### config.mk
export PLATFORM = asap7
export DESIGN_NAME = nonce_check
export DESIGN_NICKNAME = d
export VERILOG_FILES = /design/src/rtl/btc_pkg.sv /design/src/rtl/nbits_expand.sv /design/src/rtl/nonce_check.sv
export SDC_FILE = /design/constraint.sdc
export NUM_CORES = 2
export LEC_CHECK = 0
export BUFFER_PORTS_ARGS = -buffer_cell BUFx2_ASAP7_75t_R
export CORE_MARGIN = 1
export CORE_UTILIZATION = 40
export CORNER = BC
export CTS_BUF_LIST = BUFx8_ASAP7_75t_R
export CTS_CLUSTER_DIAMETER = 15
export DETAILED_ROUTE_END_ITERATION = 7
export MAX_ROUTING_LAYER = M5
export PLACE_DENSITY = 0.66
export SYNTH_ARGS = -nofsm -noshare
export SYNTH_HDL_FRONTEND = slang
export SYNTH_SLANG_ARGS = --single-unit
export TNS_END_PERCENT = 50
### constraint.sdc
# times in ps, capacitances in fF
create_clock -name clk -period 490 [get_ports clk]
set_input_delay 24.5 -clock clk [delete_from_list [all_inputs] [get_ports clk]]
set_output_delay 24.5 -clock clk [all_outputs]
set_load 2 [all_outputs]
### src/rtl/btc_pkg.sv
// Shared types and constants for the bitcoin nonce search path (nonce_gen / nonce_check).
package btc_pkg;

   localparam int HASH_W  = 256;
   localparam int NONCE_W = 32;

   typedef enum logic [2:0] {
      IDLE      = 3'd0,
      LOAD      = 3'd1,
      RUN       = 3'd2,
      FOUND     = 3'd3,
      EXHAUSTED = 3'd4
   } state_t;

   // SHA256 padding of the 80-byte header's second block: 0x80 marker, zeros, 640-bit length.
   localparam logic [383:0] BLOCK2_PAD = {32'h8000_0000, 320'h0, 32'h0000_0280};

   function automatic logic [255:0] byte_reverse256(input logic [255:0] d);
      logic [255:0] r;
      for (int i = 0; i < 32; i++) begin
         r[8*i +: 8] = d[8*(31-i) +: 8];
      end
      return r;
   endfunction

endpackage

### src/rtl/nbits_expand.sv
// Combinational decoder from compact nBits (exp[31:24], sign[23], mant[22:0]) to a 256-bit target.
module nbits_expand
   import btc_pkg::*;
(
   input  logic [31:0]       nbits,
   output logic [HASH_W-1:0] target
);

   logic [7:0]        exp_s;
   logic [23:0]       mant_s;
   logic [HASH_W-1:0] wide_s;

   // Shift the mantissa by whole bytes; bits pushed past the top are simply lost.
   always_comb begin
      exp_s  = nbits[31:24];
      mant_s = nbits[23] ? 24'd0 : {1'b0, nbits[22:0]};
      wide_s = {{(HASH_W-24){1'b0}}, mant_s};
      if (exp_s < 8'd3) begin
         target = wide_s >> {(8'd3 - exp_s), 3'b000};
      end else begin
         target = wide_s << {(exp_s - 8'd3), 3'b000};
      end
   end

endmodule

### src/rtl/nonce_check.sv
// Digest-vs-target checker closing the nonce_gen handshake; latches the winning nonce.
// Optional feature: define HASH_COUNT_EN to add a saturating 64-bit hash_count output.
module nonce_check
   import btc_pkg::*;
#(
   parameter logic [NONCE_W-1:0] NONCE_LAST = 32'hFFFF_FFFF
)(
   input  logic               clk,
   input  logic               rst,
   input  logic               start,
   input  logic [31:0]        nbits,
   input  logic               hash_valid,
   input  logic [HASH_W-1:0]  hash_in,
   input  logic [NONCE_W-1:0] hash_nonce,
   output logic               done,
   output logic               end_nonce,
   output logic               found,
   output logic [NONCE_W-1:0] nonce_accepted,
   output logic               busy
`ifdef HASH_COUNT_EN
   ,
   output logic [63:0]        hash_count
`endif
);

   state_t             state, state_next;
   logic [31:0]        nbits_r;
   logic [HASH_W-1:0]  target_r;
   logic [HASH_W-1:0]  target_s;
   logic [HASH_W-1:0]  rev_r;
   logic [NONCE_W-1:0] s1_nonce_r;
   logic               s1_valid_r;
   logic               hit_s;
   logic               last_miss_s;
   logic               accept_s;

   nbits_expand u_expand (
      .nbits  (nbits_r),
      .target (target_s)
   );

   // Stage-2 compare and S1 admission; nothing enters S1 on the edge the search ends.
   always_comb begin
      hit_s       = 1'b0;
      last_miss_s = 1'b0;
      if (state == RUN && s1_valid_r) begin
         hit_s       = (rev_r <= target_r);
         last_miss_s = !(rev_r <= target_r) && (s1_nonce_r == NONCE_LAST);
      end else begin
         hit_s       = 1'b0;
         last_miss_s = 1'b0;
      end
      accept_s = (state == RUN) && hash_valid && !start && !hit_s && !last_miss_s;
   end

   // State register.
   always_ff @(posedge clk) begin
      if (rst) begin
         state <= IDLE;
      end else begin
         state <= state_next;
      end
   end

   // Next-state logic; start restarts the search from any state.
   always_comb begin
      state_next = state;
      if (start) begin
         state_next = LOAD;
      end else begin
         case (state)
            IDLE:      state_next = IDLE;
            LOAD:      state_next = RUN;
            RUN: begin
               if (hit_s) begin
                  state_next = FOUND;
               end else if (last_miss_s) begin
                  state_next = EXHAUSTED;
               end else begin
                  state_next = RUN;
               end
            end
            FOUND:     state_next = FOUND;
            EXHAUSTED: state_next = EXHAUSTED;
            default:   state_next = IDLE;
         endcase
      end
   end

   // Status outputs decoded straight from the state register.
   always_comb begin
      busy      = 1'b0;
      found     = 1'b0;
      end_nonce = 1'b0;
      case (state)
         LOAD, RUN: busy = 1'b1;
         FOUND: begin
            found     = 1'b1;
            end_nonce = 1'b1;
         end
         EXHAUSTED: end_nonce = 1'b1;
         default: begin
            busy      = 1'b0;
            found     = 1'b0;
            end_nonce = 1'b0;
         end
      endcase
   end

   // Target load, S1 pipeline, done pulse and winner latch.
   always_ff @(posedge clk) begin
      if (rst) begin
         nbits_r        <= 32'd0;
         target_r       <= {HASH_W{1'b0}};
         rev_r          <= {HASH_W{1'b0}};
         s1_nonce_r     <= {NONCE_W{1'b0}};
         s1_valid_r     <= 1'b0;
         done           <= 1'b0;
         nonce_accepted <= {NONCE_W{1'b0}};
      end else begin
         done       <= accept_s;
         s1_valid_r <= accept_s;
         if (accept_s) begin
            rev_r      <= byte_reverse256(hash_in);
            s1_nonce_r <= hash_nonce;
         end
         if (start) begin
            nbits_r <= nbits;
         end
         if (state == LOAD) begin
            target_r <= target_s;
         end
         if (start) begin
            nonce_accepted <= {NONCE_W{1'b0}};
         end else if (hit_s) begin
            nonce_accepted <= s1_nonce_r;
         end
      end
   end

`ifdef HASH_COUNT_EN
   // Digests admitted into S1 since the last start, saturating.
   always_ff @(posedge clk) begin
      if (rst || start) begin
         hash_count <= 64'd0;
      end else if (accept_s && (hash_count != {64{1'b1}})) begin
         hash_count <= hash_count + 64'd1;
      end
   end
`endif

endmodule

==> impl_metrics.env <==
export IMPL_ys_seq_area_frac=0.353
export IMPL_cts_made_buffers=73
export IMPL_hpwlAfterDp_um=9860
export IMPL_root_buffer="BUFx8"
export IMPL_ant_nets=0
export IMPL_die_h_um=37.5
export IMPL_grt_overflow=0
export IMPL_syn_inst=3815
export IMPL_worstMarginPinSlew_ps=326
export IMPL_cts_sinks=612
export IMPL_status="finished, violations left"
export IMPL_hold_slack_ps=6.73
export IMPL_clk_latency_ps=73
export IMPL_port_buffers=359
export IMPL_grt_pass1_vias=36000
export IMPL_die_area_sq_mm=0.00141
export IMPL_cts_resized=0
export IMPL_yosys_warnings=1
export IMPL_rrSetupSlack_ps=7
export IMPL_fin_crit_ps=483
export IMPL_power_density_mw_per_mm2=7010
export IMPL_grt_start_max_net_pins=120
export IMPL_dr_pass1_iters=5
export IMPL_layout_nets=5087
export IMPL_max_stage_delay_ps=53
export IMPL_cp_slowest_cell="OR3x4"
export IMPL_clkTransAtPathRegs_ps=13
export IMPL_worstHoldStart="hash_in[98]"
export IMPL_diodes=0
export IMPL_cp_startpoint="target_r[242]$_SDFFE_PP0P_"
export IMPL_cp_required_ps=558
export IMPL_cp_num_buf_inv=3
export IMPL_wl_um=14100
export IMPL_vdd_ir_drop_max_mv=3.20
export IMPL_crit_fanout=34
export IMPL_syn_nets=4139
export IMPL_hold_class="input pin to flip-flop"
export IMPL_h_tree_depth=3
export IMPL_rsz0062_at_grt="false"
export IMPL_grt_total_usage=0.152
export IMPL_cts_setup_buffers=0
export IMPL_leakage_nw=371
export IMPL_max_freq_ghz=2.07
export IMPL_fin_skew_ps=6.25
export IMPL_avgRoutedWirePerCell_um=2.75
export IMPL_drive_above_1_share=0.438
export IMPL_synth_seq_cells=612
export IMPL_synth_top_flop_cell="DFFHQNx1"
export IMPL_drv_slew=15
export IMPL_final_common_cell="BUFx2"
export IMPL_setup_tns_ps=0
export IMPL_ff2ff_path_depth=14
export IMPL_routabilityCongestion=0.727
export IMPL_violations="slew limit"
export IMPL_flow_area_growth_from_synthesis_pct=18.6
export IMPL_worstReg2RegEnd="s1_nonce_r[27]$_SDFFE_PP0P_"
export IMPL_start_util=0.402
export IMPL_r2r_start="target_r[242]$_SDFFE_PP0P_"
export IMPL_vias=40100
export IMPL_core_sq_mm=0.00125
export IMPL_cts_tree="built"
export IMPL_grt_pass1_wl_um=20700
export IMPL_drcViolationCount=0
export IMPL_whs_endpoint="rev_r[154]$_SDFFE_PP0P_"
export IMPL_critical_path_startpoint_type="flip-flop"
export IMPL_max_slew_margin_rel=-0.0198
export IMPL_syn_avg_cell_area_sq_um=0.132
export IMPL_synth_top_area_share=0.353
export IMPL_path_cells="XOR2x2, AO221x1, OR4x1, OR4x1, OR4x1, OR4x1, OR3x1, OA211x2, OR3x4, NAND3x2, BUFx6f, BUFx6f, AOI211x1, BUFx2"
export IMPL_dieWidth_um=37.5
export IMPL_final_cell_mix="BUFx2 (1,094), INVx1 (712), DFFHQNx1 (612)"
export IMPL_setup_viol=0
export IMPL_cp_arrival_ps=551
export IMPL_ys_async_sr_fraction=0
export IMPL_period_share=0.987
export IMPL_yosysTopAreaCell="DFFHQNx1"
export IMPL_rows=131
export IMPL_drtIter0Drc=1045
export IMPL_hold_path_depth=6
export IMPL_crit_path_end_kind="flip-flop"
export IMPL_crit_path_frequent_cell="OR4x1"
export IMPL_syn_area_sq_um=505
export IMPL_synth_cell_types=41
export IMPL_viasPerCell=7.80
export IMPL_cts_hold_buffers=736
export IMPL_hold_viol_final=0
export IMPL_synth_area_leaders="DFFHQNx1 (35%), AOI211x1 (9.9%), AND4x1 (6.4%)"
export IMPL_critical_path_class="flip-flop to flip-flop"
export IMPL_crit_family="simple AND/OR/NAND/NOR gates"
export IMPL_drv_cap=0
export IMPL_clockBufferDepth=3
export IMPL_num_io_pins=360
sequential cells by signal (all words and copies together), names as in the netlist:
register / flops
nbits_r: 32
s1_nonce_r: 32
target_r: 256
nonce_accepted: 32
s1_valid_r: 1
state: 3
rev_r: 256
power by group:
part	leakage (nW)	switching [W]	internal (W)
sequential	101	0.0000338	0.00192
combinational	255	0.000348	0.000318
clock	15.0	0.000706	0.000872
per-layer routing:
layer / vias to the layer above / global-route usage / routed length, um
M1: 15200 / - / -
M2: 22000 / 0.284 / 5560
M3: 2519 / 0.231 / 6610
M4: 366 / 0.0307 / 1460
M5: 0 / 0.0266 / 495
M6: 0 / - / 0
M7: - / - / 0
kinds of logic after synthesis:
kind of cell	synth area share
flip-flops	0.353
AO/OA/AOI/OAI	0.282
adder cells (fa/ha/maj)	0.0117
XOR/XNOR	0.0632
buffers and inverters	0.103
AND/OR/NAND/NOR	0.186
Yosys cell counts (56+ instances only):
master / count
AND4x1: 318
NOR2x1: 87
OA22x2: 56
AND2x2: 273
INVx1: 696
DFFHQNx1: 612
OA211x2: 122
XNOR2x2: 174
BUFx2: 257
AOI211x1: 287
OAI22x1: 202
NAND2x1: 139
worst register-to-register path: stages, from the launching register on:
cell,delay (ps)
DFFHQNx1,47
XOR2x2,25
AO221x1,24
OR4x1,33
OR4x1,33
OR4x1,33
OR4x1,31
OR3x1,24
OA211x2,28
OR3x4,53
NAND3x2,23
BUFx6f,20
BUFx6f,25
AOI211x1,58
BUFx2,20
worst max-delay path by stage:
stage                                                 end  slack, ps  cells after the start
after global routing          s1_nonce_r[27]$_SDFFE_PP0P_          9                     14
final                         s1_nonce_r[27]$_SDFFE_PP0P_          7                     14
after detailed placement           rev_r[55]$_SDFFE_PP0P_         32                     13
after floorplan           nonce_accepted[23]$_SDFFE_PP0P_        108                     14
after CTS                          rev_r[55]$_SDFFE_PP0P_         33                     13
after global placement             rev_r[94]$_SDFFE_PP0P_         38                     13
final cells by class:
class,instances,area (sq um)
fillers,6050,656
repair buffers,1165,87.9
clock buffers,93,16.3
multi-input cells,2215,275
inverters,696,30.5
well taps,328,9.56
clock inverters,30,1.66
flip-flops and latches,612,178
metrics by stage:
step	std cells	setup WS [ps]	power, W	instance area [sq um]	util
2_1_floorplan	3815	108	0.00241	505	-
3_3_place_gp	4279	37.8	0.00254	527	0.420
3_5_place_dp	4279	32.1	0.00254	527	0.420
4_1_cts	5138	32.5	0.00419	599	0.477
5_1_grt	5139	9.42	0.00428	599	0.477
6_report	5139	6.59	0.00420	599	0.477
Power figures use the tool's default switching activity.
